### src/rtl/acc_cpu_pkg.sv
// Shared types for the accumulator core: opcodes, SYS sub-codes, FSM states
// and the ALU operation encoding.
package acc_cpu_pkg;

  typedef enum logic [2:0] {
    OP_LD  = 3'd0,
    OP_ST  = 3'd1,
    OP_ADD = 3'd2,
    OP_SUB = 3'd3,
    OP_AND = 3'd4,
    OP_JMP = 3'd5,
    OP_JZ  = 3'd6,
    OP_SYS = 3'd7
  } opcode_e;

  localparam logic SYS_OUT  = 1'b0;
  localparam logic SYS_HALT = 1'b1;

  typedef enum logic [2:0] {
    S_FETCH,
    S_DECODE,
    S_READ,
    S_WRITE,
    S_OUT,
    S_HALT
  } state_e;

  typedef enum logic [1:0] {
    ALU_PASS,
    ALU_ADD,
    ALU_SUB,
    ALU_AND
  } alu_op_e;

  function automatic alu_op_e alu_op_of(input opcode_e op);
    case (op)
      OP_ADD:  return ALU_ADD;
      OP_SUB:  return ALU_SUB;
      OP_AND:  return ALU_AND;
      default: return ALU_PASS;
    endcase
  endfunction

endpackage

### src/rtl/acc_cpu_if.sv
// Memory req/ready bus and output valid/ready stream of the accumulator core.
interface acc_cpu_if #(
  parameter int DATA_W = 18,
  parameter int ADDR_W = 13
) ();
  logic              mem_req;
  logic              mem_we;
  logic [ADDR_W-1:0] mem_addr;
  logic [DATA_W-1:0] mem_wdata;
  logic              mem_ready;
  logic [DATA_W-1:0] mem_rdata;
  logic              out_valid;
  logic [DATA_W-1:0] out_data;
  logic              out_ready;

  modport master (
    output mem_req, mem_we, mem_addr, mem_wdata,
    input  mem_ready, mem_rdata,
    output out_valid, out_data,
    input  out_ready
  );

  modport slave (
    input  mem_req, mem_we, mem_addr, mem_wdata,
    output mem_ready, mem_rdata,
    input  out_valid, out_data,
    output out_ready
  );
endinterface

### src/rtl/acc_cpu_alu.sv
// Combinational ALU: pass-through of the memory operand, ADD, SUB, AND,
// with result-zero and signed-overflow flags.
module acc_cpu_alu
  import acc_cpu_pkg::*;
#(
  parameter int DATA_W = 18
) (
  input  alu_op_e           op,
  input  logic [DATA_W-1:0] a,
  input  logic [DATA_W-1:0] b,
  output logic [DATA_W-1:0] y,
  output logic              zero,
  output logic              ovf
);

  always_comb begin
    y   = b;
    ovf = 1'b0;
    case (op)
      ALU_ADD: begin
        y   = a + b;
        ovf = (a[DATA_W-1] == b[DATA_W-1]) && (y[DATA_W-1] != a[DATA_W-1]);
      end
      ALU_SUB: begin
        y   = a - b;
        ovf = (a[DATA_W-1] != b[DATA_W-1]) && (y[DATA_W-1] != a[DATA_W-1]);
      end
      ALU_AND: y = a & b;
      default: y = b;
    endcase
  end

  assign zero = (y == '0);

endmodule

### src/rtl/acc_cpu_core.sv
// Multicycle accumulator core with req/ready memory, valid/ready output stream
// and clock enable. Define ACC_CPU_OVF_TRAP_EN to halt with trap on ADD/SUB overflow.
module acc_cpu_core
  import acc_cpu_pkg::*;
#(
  parameter int                DATA_W   = 18,
  parameter int                ADDR_W   = 13,
  parameter logic [ADDR_W-1:0] RESET_PC = '0
) (
  input  logic              clk,
  input  logic              reset,
  input  logic              ce,
  acc_cpu_if.master         bus,
  output logic              halted,
  output logic              trap,
  output logic [ADDR_W-1:0] pc_dbg
);

  state_e            state_q, state_d;
  logic [ADDR_W-1:0] pc_q, pc_d, mem_addr_q, mem_addr_d;
  logic [DATA_W-1:0] ac_q, ac_d, ir_q, ir_d, mem_wdata_q, mem_wdata_d, out_data_q, out_data_d;
  logic              mem_req_q, mem_req_d, mem_we_q, mem_we_d;
  logic              out_valid_q, out_valid_d, halted_q, halted_d;
  logic              fetch_next;

  opcode_e           opcode;
  logic [ADDR_W-1:0] operand;
  alu_op_e           alu_op;
  logic [DATA_W-1:0] alu_b, alu_y;
  logic              alu_zero, alu_ovf;

  assign opcode  = opcode_e'(ir_q[DATA_W-1 -: 3]);
  assign operand = ir_q[ADDR_W-1:0];

  // Outside READ the ALU passes AC through, so its zero flag serves JZ.
  assign alu_op = (state_q == S_READ) ? alu_op_of(opcode) : ALU_PASS;
  assign alu_b  = (state_q == S_READ) ? bus.mem_rdata : ac_q;

  acc_cpu_alu #(.DATA_W(DATA_W)) u_alu (
    .op   (alu_op),
    .a    (ac_q),
    .b    (alu_b),
    .y    (alu_y),
    .zero (alu_zero),
    .ovf  (alu_ovf)
  );

  if (DATA_W > ADDR_W + 3) begin : g_ir_pad
    logic unused_ir_pad;
    assign unused_ir_pad = ^ir_q[DATA_W-4:ADDR_W];
  end

`ifdef ACC_CPU_OVF_TRAP_EN
  logic trap_q, trap_d;
  assign trap = trap_q;
`else
  logic unused_alu_ovf;
  assign unused_alu_ovf = alu_ovf;
  assign trap = 1'b0;
`endif

  always_comb begin
    state_d     = state_q;
    pc_d        = pc_q;
    ac_d        = ac_q;
    ir_d        = ir_q;
    mem_req_d   = mem_req_q;
    mem_we_d    = mem_we_q;
    mem_addr_d  = mem_addr_q;
    mem_wdata_d = mem_wdata_q;
    out_valid_d = out_valid_q;
    out_data_d  = out_data_q;
    halted_d    = halted_q;
    fetch_next  = 1'b0;
`ifdef ACC_CPU_OVF_TRAP_EN
    trap_d      = trap_q;
`endif
    case (state_q)
      S_FETCH: begin
        // Only after reset does FETCH start without a request already raised.
        if (!mem_req_q) begin
          mem_req_d  = 1'b1;
          mem_we_d   = 1'b0;
          mem_addr_d = pc_q;
        end else if (bus.mem_ready) begin
          ir_d      = bus.mem_rdata;
          pc_d      = pc_q + ADDR_W'(1);
          mem_req_d = 1'b0;
          state_d   = S_DECODE;
        end
      end
      S_DECODE: begin
        case (opcode)
          OP_JMP: begin
            pc_d       = operand;
            fetch_next = 1'b1;
          end
          OP_JZ: begin
            if (alu_zero) pc_d = operand;
            fetch_next = 1'b1;
          end
          OP_LD, OP_ADD, OP_SUB, OP_AND: begin
            state_d    = S_READ;
            mem_req_d  = 1'b1;
            mem_we_d   = 1'b0;
            mem_addr_d = operand;
          end
          OP_ST: begin
            state_d     = S_WRITE;
            mem_req_d   = 1'b1;
            mem_we_d    = 1'b1;
            mem_addr_d  = operand;
            mem_wdata_d = ac_q;
          end
          default: begin
            if (operand[0] == SYS_HALT) begin
              state_d  = S_HALT;
              halted_d = 1'b1;
            end else begin
              state_d     = S_OUT;
              out_valid_d = 1'b1;
              out_data_d  = ac_q;
            end
          end
        endcase
      end
      S_READ: begin
        if (bus.mem_ready) begin
          mem_req_d = 1'b0;
`ifdef ACC_CPU_OVF_TRAP_EN
          if (alu_ovf) begin
            state_d  = S_HALT;
            halted_d = 1'b1;
            trap_d   = 1'b1;
          end else begin
            ac_d       = alu_y;
            fetch_next = 1'b1;
          end
`else
          ac_d       = alu_y;
          fetch_next = 1'b1;
`endif
        end
      end
      S_WRITE: begin
        if (bus.mem_ready) fetch_next = 1'b1;
      end
      S_OUT: begin
        if (bus.out_ready) begin
          out_valid_d = 1'b0;
          fetch_next  = 1'b1;
        end
      end
      default: ;
    endcase
    // Raise the next instruction fetch in the same edge that finishes the current one.
    if (fetch_next) begin
      state_d    = S_FETCH;
      mem_req_d  = 1'b1;
      mem_we_d   = 1'b0;
      mem_addr_d = pc_d;
    end
  end

  always_ff @(posedge clk) begin
    if (reset) begin
      state_q     <= S_FETCH;
      pc_q        <= RESET_PC;
      ac_q        <= '0;
      ir_q        <= '0;
      mem_req_q   <= 1'b0;
      mem_we_q    <= 1'b0;
      mem_addr_q  <= '0;
      mem_wdata_q <= '0;
      out_valid_q <= 1'b0;
      out_data_q  <= '0;
      halted_q    <= 1'b0;
`ifdef ACC_CPU_OVF_TRAP_EN
      trap_q      <= 1'b0;
`endif
    end else if (ce) begin
      state_q     <= state_d;
      pc_q        <= pc_d;
      ac_q        <= ac_d;
      ir_q        <= ir_d;
      mem_req_q   <= mem_req_d;
      mem_we_q    <= mem_we_d;
      mem_addr_q  <= mem_addr_d;
      mem_wdata_q <= mem_wdata_d;
      out_valid_q <= out_valid_d;
      out_data_q  <= out_data_d;
      halted_q    <= halted_d;
`ifdef ACC_CPU_OVF_TRAP_EN
      trap_q      <= trap_d;
`endif
    end
  end

  assign bus.mem_req   = mem_req_q;
  assign bus.mem_we    = mem_we_q;
  assign bus.mem_addr  = mem_addr_q;
  assign bus.mem_wdata = mem_wdata_q;
  assign bus.out_valid = out_valid_q;
  assign bus.out_data  = out_data_q;
  assign halted        = halted_q;
  assign pc_dbg        = pc_q;

endmodule

### src/flat_wrapper.sv
// flat-port wrapper written by rule: the top's interface ports become plain ports
module acc_cpu_core_flat import acc_cpu_pkg::*;
#(
  parameter int                DATA_W   = 18,
  parameter int                ADDR_W   = 13,
  parameter logic [ADDR_W-1:0] RESET_PC = '0
)
  (clk, reset, ce, halted, trap, pc_dbg, bus_mem_req, bus_mem_we, bus_mem_addr, bus_mem_wdata, bus_mem_ready, bus_mem_rdata, bus_out_valid, bus_out_data, bus_out_ready);
  acc_cpu_if #(.DATA_W(DATA_W), .ADDR_W(ADDR_W)) bus_i ();
  input  logic clk;
  input  logic reset;
  input  logic ce;
  output logic halted;
  output logic trap;
  output logic [ADDR_W-1:0] pc_dbg;
  output wire logic [$bits(bus_i.mem_req)-1:0] bus_mem_req;
  output wire logic [$bits(bus_i.mem_we)-1:0] bus_mem_we;
  output wire logic [$bits(bus_i.mem_addr)-1:0] bus_mem_addr;
  output wire logic [$bits(bus_i.mem_wdata)-1:0] bus_mem_wdata;
  input wire logic [$bits(bus_i.mem_ready)-1:0] bus_mem_ready;
  input wire logic [$bits(bus_i.mem_rdata)-1:0] bus_mem_rdata;
  output wire logic [$bits(bus_i.out_valid)-1:0] bus_out_valid;
  output wire logic [$bits(bus_i.out_data)-1:0] bus_out_data;
  input wire logic [$bits(bus_i.out_ready)-1:0] bus_out_ready;
  assign bus_mem_req = bus_i.mem_req;
  assign bus_mem_we = bus_i.mem_we;
  assign bus_mem_addr = bus_i.mem_addr;
  assign bus_mem_wdata = bus_i.mem_wdata;
  assign bus_i.mem_ready = bus_mem_ready;
  assign bus_i.mem_rdata = bus_mem_rdata;
  assign bus_out_valid = bus_i.out_valid;
  assign bus_out_data = bus_i.out_data;
  assign bus_i.out_ready = bus_out_ready;
  acc_cpu_core #(.DATA_W(DATA_W), .ADDR_W(ADDR_W), .RESET_PC(RESET_PC)) u_core (.clk(clk), .reset(reset), .ce(ce), .bus(bus_i), .halted(halted), .trap(trap), .pc_dbg(pc_dbg));
endmodule
### config.mk
export PLATFORM = asap7
export DESIGN_NAME = acc_cpu_core_flat
export DESIGN_NICKNAME = d
export VERILOG_FILES = /design/src/rtl/acc_cpu_pkg.sv /design/src/rtl/acc_cpu_if.sv /design/src/rtl/acc_cpu_alu.sv /design/src/rtl/acc_cpu_core.sv /design/src/flat_wrapper.sv
export SDC_FILE = /design/constraint.sdc
export NUM_CORES = 1
export LEC_CHECK = 0
export BUFFER_PORTS_ARGS = -buffer_cell BUFx2_ASAP7_75t_R
export CAP_MARGIN = 10
export CORE_MARGIN = 1
export CORE_UTILIZATION = 45
export CORNER = WC
export CTS_CLUSTER_DIAMETER = 30
export DETAILED_ROUTE_END_ITERATION = 8
export HOLD_SLACK_MARGIN = 10.0
export PLACE_DENSITY = 0.74
export SETUP_SLACK_MARGIN = 15.0
export SLEW_MARGIN = 30
export SYNTH_ARGS = -nofsm -noshare
export SYNTH_HDL_FRONTEND = slang
export SYNTH_SLANG_ARGS = --single-unit
### constraint.sdc
# times in ps, capacitances in fF
create_clock -name clk -period 1280 [get_ports clk]
set_input_delay 64 -clock clk [delete_from_list [all_inputs] [get_ports clk]]
set_output_delay 64 -clock clk [all_outputs]
set_load 2 [all_outputs]
Word-level counts from Yosys, hierarchy flattened
Index checks and enable logic that the tools add are counted.

Bitwise gates (word level): 3. Equality and inequality tests: 23. Reduce and logical (&&, ||, !) cells: 21. Add/sub/neg operators: 3. Muxes and demuxes: 37.

Operator list (number): 13-bit two-way mux (6); 13-bit one-hot mux with 2 select lines (3); 18-bit one-hot mux with 3 select lines (1); 4-bit AND reduction (6); 18-bit adder (1); 18-bit AND (1); 18-bit zero test (1); 18-bit two-way mux (1); 18-bit subtractor (1); 1-bit two-way mux (14); 13-bit by 1-bit adder with 13-bit output (second input constant) (1); 3-bit by 2-bit equality test with 1-bit output (second input constant) (4); 3-bit equality test (second input constant) (4); 3-bit by 2-bit inequality test with 1-bit output (second input constant) (4); 5-bit AND reduction (2); 3-bit two-way mux (3); 3-bit one-hot mux with 3 select lines (1); 7-bit OR reduction (1); 3-bit by 1-bit equality test with 1-bit output (second input constant) (2); 3-bit zero test (2); 2-bit inequality test (second input constant) (3); 1-bit one-hot mux with 2 select lines (3); 1-bit one-hot mux with 3 select lines (2); 2-bit one-hot mux with 3 select lines (1); 15 further kinds (19).

Input port bits: 23. Output and inout port bits: 67. Word-level logic and storage cells: 98. Register bits: 105.

Longest topological paths before layout
Gate-level depths: netlist of run 1.

Depth in word-level cells: 10. Gate-level depth with buffers: 24. Gate-level depth less buffers: 18.

Hierarchy
A second synthesis of run 1 with hierarchy kept.

Cells, all modules: 1185. Area, all modules: 134.194 um2.

Modules (own cells, without submodules): acc_cpu_core (instances 1, area an instance 86.707 um2, cells each 723, seq. area each 30.035 um2); acc_cpu_alu (instances 1, area an instance 47.487 um2, cells each 462, seq. area each 0.000 um2).

Worst setup path after synthesis of run 1
No wires, ideal clock.

Kind: register -> register. Start point: register u_core.state_q[1]. End point: register u_core.mem_addr_q[11] (netlist: u_core.bus.mem_addr[11]). Path buffers: 6. Arrival: 1104.4 ps. Slack: 148.3 ps. Period minus slack after synthesis: 1131.7 ps. Cell stages (with the launch flop): 24. Library setup time: 27.3 ps. Data required time: 1252.7 ps. Cells stage by stage: DFFHQNx1 INVx2 BUFx3 AND3x1 BUFx3 BUFx3 BUFx2 OA21x2 XNOR2x2 FAx1 AO22x1 AND4x1 OR2x2 XOR2x2 AO21x1 OR4x1 NOR2x1 AND5x1 AND5x2 BUFx3 AO221x1 OA211x2 OA211x2 BUFx3.

Word-level cells in the longest chain between the ends: 9. Elaborated cells on any way between the ends: 26. Those cells by class: add/sub: 2; eq/ne: 9; mux: 9; bitwise: 1; reduce/logical: 5.

Ends and longest elaborated chain: from (decl) (RTL line acc_cpu_core.sv:19) `state_e state_q, state_d;`; from (signal assigned) (RTL line acc_cpu_core.sv:182) `state_q <= state_d;`; 3-bit by 2-bit equality test with 1-bit output (RTL line acc_cpu_core.sv:36, acc_cpu_core.sv:37, acc_cpu_core.sv:78); 18-bit two-way mux / 2-bit two-way mux (equally long branches) (RTL line acc_cpu_core.sv:37, acc_cpu_core.sv:36); 18-bit subtractor, or another cell as far along (RTL line acc_cpu_alu.sv:25) `y = a - b;`; 18-bit one-hot mux with 3 select lines (RTL line acc_cpu_alu.sv:19) `case (op)`; 18-bit zero test (RTL line acc_cpu_alu.sv:33) `assign zero = (y == '0);`; 13-bit two-way mux (RTL line acc_cpu_core.sv:99) `if (alu_zero) pc_d = operand;`; 13-bit one-hot mux with 2 select lines (RTL line acc_cpu_core.sv:93) `case (opcode)`; 13-bit one-hot mux with 2 select lines (RTL line acc_cpu_core.sv:78) `case (state_q)`; 13-bit two-way mux (RTL line acc_cpu_core.sv:157) `if (fetch_next) begin`; to (signal assigned) (RTL line acc_cpu_core.sv:188) `mem_addr_q <= mem_addr_d;`; to (decl) (RTL line acc_cpu_core.sv:20) `logic [ADDR_W-1:0] pc_q, pc_d, mem_addr_q, mem_addr_d;`.

Several ways; a longest one is shown, not always the timed one. A chain may end at the register's enable or synchronous reset.

Worst setup path after layout of run 1
Start point: register u_core.state_q[2]. End point: register u_core.mem_addr_q[2] (netlist: u_core.bus.mem_addr[2]).

The elaborated chain is that of the path after synthesis.

==> impl_metrics.tcl, run 1 <==
set metrics [dict create \
    ctsResizeCount 0 \
    fp.dieH_um 19.90 \
    tns_ps 0 \
    netlist_area_um2 144.2 \
    synth_xor_area_share_pct 3.447 \
    grt_pass1_vias 10160 \
    dp.cells 1317 \
    cp_max_fo 26 \
    hpwl_mm 2.712 \
    grt_start_max_net_pins 91 \
    synthCells 1241 \
    hold_depth 2 \
    syn_to_final_growth_pct 2.184 \
    diodes 0 \
    rsz0062_at_grt "no" \
    min_from "bus_mem_rdata[5]" \
    slew_viol_final 0 \
    reg2reg_slack_ps 126 \
    synthSimpleGateAreaFrac_pct 26.32 \
    synth-adder-area-share_pct 0.9604 \
    final_core_util_pct 46.27 \
    cts_made_buffers 9 \
    clk_pin_slew_worst_paths_ps 48 \
    clk_path_buf_depth 2 \
    ys_async_sr_fraction_pct 0 \
    yosys.area.top_type "DFFHQNx1" \
    wl_per_cell_um 2.691 \
    cts_tree "built" \
    final-setup-viol-count 0 \
    yosys-top-cells-area "DFFHQNx1 (21%), OA211x2 (8.2%), BUFx2 (7.5%), NAND2x1 (7.0%), OA21x2 (4.3%)" \
    worstRegToRegCells 16 \
    insertion_delay_ps 100 \
    core_area_um2 318.5 \
    preCtsSetupSlack_ps 147.7 \
    cts.sinks 103 \
    worst_ir_drop_vdd_mv 0.8242 \
    drt_iter0_drc 381 \
    synth.net_count 1265 \
    arrival_ps 1249 \
    holdWs_ps 20.87 \
    grt_usage_pct 10.73 \
    drv_cap 0 \
    cellLeakagePower_uw 2.041 \
    ys_seq_elements 103 \
    start_util_pct 45.28 \
    drc 0 \
    ys.flop_type "DFFHQNx1" \
    period_share_pct 90.17 \
    synth_common_cells "BUFx2 (149), INVx1 (138), NAND2x1 (115)" \
    synth_top_area_share_pct 20.82 \
    power_density_nw_per_um2 1473 \
    viasPerCell 8.762 \
    syn_area_per_cell_um2 0.1162 \
    grt_pass1_wl_mm 5.387 \
    die_area_um2 396.1 \
    fin_nets 1229 \
    yosysMostFrequentCell "BUFx2" \
    fin_cells 1342 \
    rows 66 \
    drt-total-wl_mm 3.611 \
    hold_viol 0 \
    path_class "reg -> reg" \
    dr.pass1.iters 5 \
    critPathCaptureType "flip-flop" \
    fin_skew_ps 8.371 \
    crit_path_start_kind "flip-flop" \
    min_to "u_core.ir_q[5]" \
    timing.fmax_ghz 0.8664 \
    worst_slack_ps 125.8 \
    clock-root-buffer "BUFx4" \
    drive_gt1_share_pct 38.26 \
    cts_max_level 3 \
    postRouteAntennaNets 0 \
    r2r_start "u_core.state_q[2]" \
    period_needed_ps 1154 \
    hp-class "in -> reg" \
    io_buffers 88 \
    fp.dieW_um 19.90 \
    num_io_pins 90 \
    nFillCells 1623 \
    rr_endpoint "u_core.bus.mem_addr[2]" \
    status "completed" \
    tightestPinTransition_ps 209.9 \
    required_ps 1374 \
    yosys_warnings 1 \
    synth_compound_area_share_pct 35.14 \
    synth_comb_area_leader "compound AO/OA/AOI/OAI gates" \
    postCtsSetupBuffers 0 \
    seq_area_frac_synth_pct 20.82 \
    vias 11760 \
    synthDistinctLibCells 48 \
    gr-total-overflow 0 \
    gp_congestion 0.6164 \
    relSlewSlack_pct 34.39 \
]
==> sequential cells by signal (all words and copies together) (netlist names) <==
register and flops:
u_core.ac_q 18, u_core.bus.mem_addr 13, u_core.bus.mem_req 1, u_core.bus.mem_wdata 18, u_core.bus.mem_we 1, u_core.bus.out_data 18, u_core.bus.out_valid 1, u_core.halted 1
u_core.ir_q 16, u_core.pc_dbg 13, u_core.state_q 3
==> critical path, cell delays in order (launching register included) <==
cell	delay, ps
DFFHQNx1	103
BUFx3	79
AND3x1	100
BUFx2	108
OA211x2	79
AO21x1	42
OR4x1	40
AO22x2	49
AOI211x1	32
OA211x2	66
OR4x1	66
AOI21x1	22
AND5x1	65
AND5x2	92
AOI21x1	72
OA211x2	76
OA211x2	50
==> per-stage QoR <==
step | power (µW) | instance area (µm²)
finish | 217.1 | 147.4
global placement | 166.5 | 143.4
floorplan | 158.1 | 144.2
global route | 222.7 | 147.4
detailed placement | 167.3 | 143.7
CTS | 215.6 | 146.0
==> metal layers <==
layer	GRT usage, %	wire length [µm]	up-vias
M1	-	-	4347
M2	25.55	1260	6296
M3	21.90	1758	1016
M4	2.745	517	99
M5	1.719	74	0
M6	0	0	0
M7	0	0	-
==> report_power, final <==
part / leakage (µW) / total, µW / switching, µW / internal (µW)
Sequential: 0.266 / 81.1 / 2.90 / 77.9
Combinational: 1.73 / 84.6 / 42.4 / 40.5
Clock: 0.0422 / 51.4 / 25.7 / 25.7
==> cells in the final DEF (no fill, tap or decap), types with 32 or more instances in the layout <==
cell        n
DFFHQNx1  102
AND4x1     32
BUFx2     110
NAND2x1   115
AND2x2     42
OA21x2     61
INVx1     137
OR3x1      42
OA211x2   102
AO21x1     58
AND3x1     49
==> cell type report <==
cell class | count | area [µm²] | area share (%)
clock buffers | 14 | 2.100 | 1.425
multi-input cells | 828 | 95.00 | 64.46
tie cells | 1 | 0.04374 | 0.02968
inverters | 141 | 6.313 | 4.284
repair buffers | 121 | 9.842 | 6.678
clock inverters | 2 | 0.1750 | 0.1187
flip-flops and latches | 103 | 30.05 | 20.39
well taps | 132 | 3.849 | 2.612
==> cells by family after synthesis <==
| group | Yosys count |
|---|---|
| AND/OR/NAND/NOR | 394 |
| AO/OA/AOI/OAI | 393 |
| buffers and inverters | 309 |
| flip-flops | 103 |
| XOR/XNOR | 31 |
| adder cells (fa/ha/maj) | 10 |
| other | 1 |
==> worst max-delay path by stage <==
| stage | startpoint | to | slack [ps] | cells after the start |
|---|---|---|---|---|
| 2_1_floorplan | u_core.state_q[1] | u_core.bus.mem_addr[11] | 148 | 23 |
| 3_3_place_gp | u_core.state_q[2] | u_core.bus.mem_addr[2] | 159 | 16 |
| 6_report | u_core.state_q[2] | u_core.bus.mem_addr[2] | 126 | 16 |
| 5_1_grt | u_core.state_q[2] | u_core.bus.mem_addr[2] | 105 | 16 |
| 4_1_cts | u_core.state_q[2] | u_core.bus.mem_addr[3] | 138 | 16 |
| 3_5_place_dp | u_core.state_q[2] | u_core.bus.mem_addr[3] | 148 | 16 |
==> timing repair <==
| item | CTS | global route |
|---|---|---|
| hold buffers | 0 | 1 |
| setup endpoints to repair | 0 | 0 |
| endpoints found under the hold margin | 0 | 1 |
No activity file was read; power rests on OpenSTA's default activity.
==> inputs of run 2 (changes only) <==
==> constraint.sdc (replaced) <==
# times in ps, capacitances in fF
create_clock -name clk -period 1280 [get_ports clk]
set_input_delay 192 -clock clk [delete_from_list [all_inputs] [get_ports clk]]
set_output_delay 192 -clock clk [all_outputs]
set_load 2 [all_outputs]
==> run 2 against run 1 <==
Die area is the same. Clock skew increased by 1.8 ps. Worst hold slack improved by 82 ps. Global-route usage decreased by 0.14 points.
==> impl_metrics.tcl, run 2 (synthesized netlist as in run 1, its figures left out) <==
set metrics [dict create \
    status "completed" \
    drt-m2-wl_mm 1.285 \
    critPathCaptureType "flip-flop" \
    preCtsSetupSlack_ps 111.3 \
    slowest_stage "DFFHQNx1" \
    vias 11610 \
    grt_start_max_net_pins 44 \
    syn_to_final_growth_pct 1.608 \
    ctsResizeCount 0 \
    period_needed_ps 1173 \
    tns_ps 0 \
    min_from "u_core.bus.out_valid" \
    hold_depth 3 \
    stdcell_area_um2 146.5 \
    drt_iter0_drc 406 \
    min_to "u_core.bus.out_valid" \
    drc 0 \
    wl_m4_um 452 \
    cts_made_buffers 9 \
    num_io_pins 90 \
    cellLeakagePower_uw 2.019 \
    cp-startpoint "u_core.ir_q[16]" \
    final-setup-viol-count 0 \
    grt_pass1_wl_mm 5.337 \
    worst_slack_ps 107.4 \
    placed_cell_area_um2 144.1 \
    clock-root-buffer "BUFx4" \
    fp.dieH_um 19.90 \
    nFillCells 1621 \
    drive_gt1_share_pct 38.26 \
    relSlewSlack_pct 31.55 \
    drt-total-wl_mm 3.560 \
    layout_commonest_cell "INVx1" \
    cp_max_fo 13 \
    hpwl_mm 2.702 \
    wl_m3_mm 1.753 \
    period_share_pct 91.61 \
    arrival_ps 1268 \
    rsz0062_at_grt "no" \
    rows 66 \
    cts_hold_buf 0 \
    fp.dieW_um 19.90 \
    p_total_uw 209.7 \
    clk_path_buf_depth 2 \
    die_area_um2 396.1 \
    cts_tree "built" \
    power_density_nw_per_um2 1431 \
    drv_cap 0 \
    worstRegToRegCells 18 \
    hp-class "reg -> reg" \
    grt_usage_pct 10.59 \
    gp_congestion 0.6140 \
    crit_path_start_kind "flip-flop" \
    diodes 0 \
    io_buffers 88 \
    gr-total-overflow 0 \
    core_area_um2 318.5 \
    viasPerCell 8.653 \
    clk_pin_slew_worst_paths_ps 45 \
    start_util_pct 45.28 \
    cts.sinks 103 \
    rr_endpoint "u_core.bus.mem_addr[2]" \
    timing.fmax_ghz 0.8528 \
    postCtsSetupBuffers 0 \
    path_cells "NOR2x1, AND2x2, OR3x1, OAI21x1, XNOR2x2, FAx1, AO22x1, AND4x1, OR2x2, XOR2x2, AO21x1, OR4x1, NOR2x1, AND5x1, AND5x2, AOI21x1, OA211x2, OA211x2" \
    final_cell_mix "INVx1 (137), NAND2x1 (115), BUFx2 (112), OA211x2 (102), DFFHQNx1 (102)" \
    fin_nets 1230 \
    dr.pass1.iters 4 \
    path_class "reg -> reg" \
    fin_skew_ps 10.15 \
    slew_viol_final 0 \
    reg2reg_slack_ps 107 \
    required_ps 1376 \
    postRouteAntennaNets 0 \
    r2r_start "u_core.ir_q[16]" \
    wl_per_cell_um 2.653 \
    cp_slowest_stage_delay_ps 139 \
    holdWs_ps 102.6 \
    insertion_delay_ps 102 \
    cts_max_level 3 \
    hold_viol 0 \
    grt_pass1_vias 10110 \
    worst_ir_drop_vdd_mv 0.5745 \
    tightestPinTransition_ps 219.0 \
]
## run 2: cell count changes in the layout (fill, tap and decap cells not counted), sizes merged
cell / before / now
INV: 143 / 144
BUF: 135 / 134
## run 2: where the power goes
group	total [µW]	internal (µW)	switching (µW)
combinational	83.7	40.2	41.8
clock	44.7	18.9	25.8
sequential	81.3	77.9	3.08
## run 2: layout make-up
type | count | area, µm² | area share [%]
clock inverters | 3 | 0.2916 | 0.1990
flip-flops and latches | 103 | 30.05 | 20.51
repair buffers | 122 | 9.462 | 6.457
well taps | 132 | 3.849 | 2.627
inverters | 141 | 6.299 | 4.298
clock buffers | 12 | 1.545 | 1.055
multi-input cells | 828 | 95.00 | 64.83
tie cells | 1 | 0.04374 | 0.02985
## run 2: worst max-delay path by stage
stage / end / slack [ps]
2_1_floorplan: u_core.bus.mem_addr[11] / 148
5_1_grt: u_core.bus.mem_addr[2] / 89
3_3_place_gp: u_core.bus.mem_addr[2] / 121
3_5_place_dp: u_core.bus.mem_addr[3] / 111
6_report: u_core.bus.mem_addr[2] / 107
4_1_cts: u_core.bus.mem_addr[3] / 129
## run 2: metal layers
layer / up-vias / GRT usage, % / part of all wire (%)
M1: 4348 / - / -
M2: 6332 / 24.95 / 36
M3: 851 / 21.91 / 49
M4: 81 / 2.515 / 13
M5: 0 / 1.802 / 1.9
M6: 0 / 0 / 0
M7: - / 0 / 0
## run 2: critical path, delay by kind of cell (launching register included)
kind / cells / cell delay, ps
DFF: 1 / 139
xor gates and xnor gates: 2 / 106
adders and majority gates: 1 / 55
and+or+nand+nor: 9 / 551
AOI/OAI and AO/OA: 6 / 310
## run 2: per-stage QoR
stage | cells | utilization, %
global route | 1342 | 46.01
finish | 1342 | 46.01
global placement | 1316 | 45.00
floorplan | 1241 | -
CTS | 1336 | 45.83
detailed placement | 1321 | 45.25
==> inputs of run 3 (changes only) <==
--- a/config.mk
+++ b/config.mk
@@ -12,6 +12,7 @@
 export CORNER = WC
 export CTS_CLUSTER_DIAMETER = 30
 export DETAILED_ROUTE_END_ITERATION = 8
+export GPL_TIMING_DRIVEN = 0
 export HOLD_SLACK_MARGIN = 10.0
 export PLACE_DENSITY = 0.74
 export SETUP_SLACK_MARGIN = 15.0
==> run 3 against run 2 <==
Clock-buffer cell count is 1 lower. Sequential power fell by 0.9%. Clock skew fell by 0.59 ps. Critical path type unchanged. Power rose by 5.4%.
==> impl_metrics.tcl, run 3 (synthesized netlist as in run 1, its figures left out) <==
set metrics [dict create \
    status "completed" \
    fp.dieH_um 19.90 \
    final_core_util_pct 49.26 \
    hold_viol 0 \
    critPathBufInv 6 \
    layout_commonest_cell "BUFx2" \
    fp.dieW_um 19.90 \
    core_area_um2 318.5 \
    clk_pin_slew_worst_paths_ps 53 \
    drive_gt1_share_pct 44.23 \
    slew_viol_final 0 \
    crit_path_start_kind "flip-flop" \
    postRouteAntennaNets 0 \
    final-setup-viol-count 0 \
    cts.sinks 103 \
    drc 0 \
    critPathTopFamily "simple AND/OR/NAND/NOR gates" \
    gp_congestion 0.6222 \
    syn_to_final_growth_pct 8.795 \
    required_ps 1363 \
    cts_max_level 3 \
    cts_hold_buf 0 \
    drv_cap 0 \
    grt_pass1_vias 11160 \
    start_util_pct 45.28 \
    wl_per_cell_um 2.709 \
    hpwl_mm 3.190 \
    tightestPinTransition_ps 136.0 \
    slowest_stage "DFFHQNx1" \
    worst_slack_ps 51.89 \
    fin_nets 1362 \
    insertion_delay_ps 102 \
    cts_made_buffers 9 \
    period_share_pct 95.95 \
    dr.pass1.iters 4 \
    rows 66 \
    final_cell_mix "BUFx2 (235), INVx1 (138), NAND2x1 (115), DFFHQNx1 (103), OA211x2 (102)" \
    cp_max_fo 19 \
    tns_ps 0 \
    timing.fmax_ghz 0.8143 \
    grt_start_max_net_pins 20 \
    preCtsSetupSlack_ps 25.00 \
    worst_ir_drop_vdd_mv 0.9252 \
    rsz0062_at_grt "no" \
    hp-class "reg -> reg" \
    clk_path_buf_depth 2 \
    period_needed_ps 1228 \
    critical_path.most_common_cell "BUFx3" \
    gr-total-overflow 0 \
    vias 12530 \
    path_class "reg -> reg" \
    arrival_ps 1311 \
    die_area_um2 396.1 \
    nFillCells 1730 \
    io_buffers 88 \
    viasPerCell 8.495 \
    grt_pass1_wl_mm 5.983 \
    cp_slowest_stage_delay_ps 100 \
    cellLeakagePower_uw 2.278 \
    clock-root-buffer "BUFx4" \
    dp.cells 1461 \
    critPathCaptureType "flip-flop" \
    relSlewSlack_pct 57.51 \
    fin_skew_ps 9.562 \
    diodes 0 \
    grt_usage_pct 12.01 \
    power_density_nw_per_um2 1408 \
    path_cells "INVx2, BUFx3, AND3x1, BUFx3, BUFx4f, OA21x2, XNOR2x2, FAx1, AO22x1, AND4x1, OR2x2, XOR2x2, AO21x1, OR4x1, NOR2x1, AND5x1, AND5x2, BUFx3, AO221x1, OA211x2, OA211x2, BUFx3" \
    cts_tree "built" \
    drt_iter0_drc 492 \
    fin_cells 1475 \
    num_io_pins 90 \
    drt-total-wl_mm 3.996 \
]
-- run 3: changes by cell type in the layout (fill, tap and decap cells not counted), moves of 2 or more --
cell and delta:
BUFx3 +8, BUFx6f +2, CKINVDCx8 +2, BUFx2 +123
BUFx4f -2, INVx3 -2
-- run 3: path summary, 6_finish.rpt --
path | from | endpoint | slack (ps) | cells past startpoint
setup / recovery | u_core.state_q[1] | u_core.bus.mem_addr[1] | 52 | 22
hold / removal | u_core.bus.out_valid | u_core.bus.out_valid | 103 | 3
setup reg to reg | u_core.state_q[1] | u_core.bus.mem_addr[1] | 52 | 22
hold reg to reg | u_core.bus.out_valid | u_core.bus.out_valid | 103 | 3
-- run 3: power breakdown --
group	internal, µW	leakage (µW)	total (µW)	switching [µW]
logic	42.3	1.97	89.4	45.2
clock network	21.5	0.0407	51.0	29.5
registers	77.9	0.266	80.6	2.36
-- run 3: what timing repair did --
item	in CTS	in global routing
resized for setup	0	1
setup buffers	0	0
endpoints found under the setup margin	3	3
-- run 3: worst min-delay path: cells and delay by family (launching register included) --
kind | cells | cell delay, ps
AOI/OAI and AO/OA | 1 | 15
buffers and inverters | 1 | 19
DFF | 1 | 79
and+or+nand+nor | 1 | 19
-- run 3: metrics by stage --
stage	hold WS (ps)	power [µW]	instance area, µm²
after floorplan	95.06	158.1	144.2
after global placement	105.2	171.3	154.5
after detailed placement	104.9	172.2	154.5
after CTS	105.6	219.8	157.0
after global routing	107.2	226.2	156.9
final	103.3	221.0	156.9
-- run 3: layer usage --
metal	GRT usage, %	vias up	routed length [µm]	share of wire, %
M7	0	-	0	0
M6	0	0	1	0.025
M5	1.917	4	92	2.3
M4	1.867	145	515	13
M3	25.90	1085	1981	50
M2	28.00	6683	1405	35
M1	-	4613	-	-
-- run 3: cell type report --
| type | instances | area (µm²) | share of cell area (%) |
|---|---|---|---|
| Sequential cell | 103 | 30.03 | 19.14 |
| Clock buffer | 11 | 1.560 | 0.9942 |
| Clock inverter | 5 | 0.9769 | 0.6226 |
| Tie cell | 1 | 0.04374 | 0.02788 |
| Timing Repair Buffer | 88 | 6.415 | 4.088 |
| Tap cell | 132 | 3.849 | 2.453 |
| Inverter | 141 | 6.269 | 3.996 |
| Buffer | 166 | 12.76 | 8.130 |
| Multi-Input combinational cell | 828 | 95.00 | 60.55 |
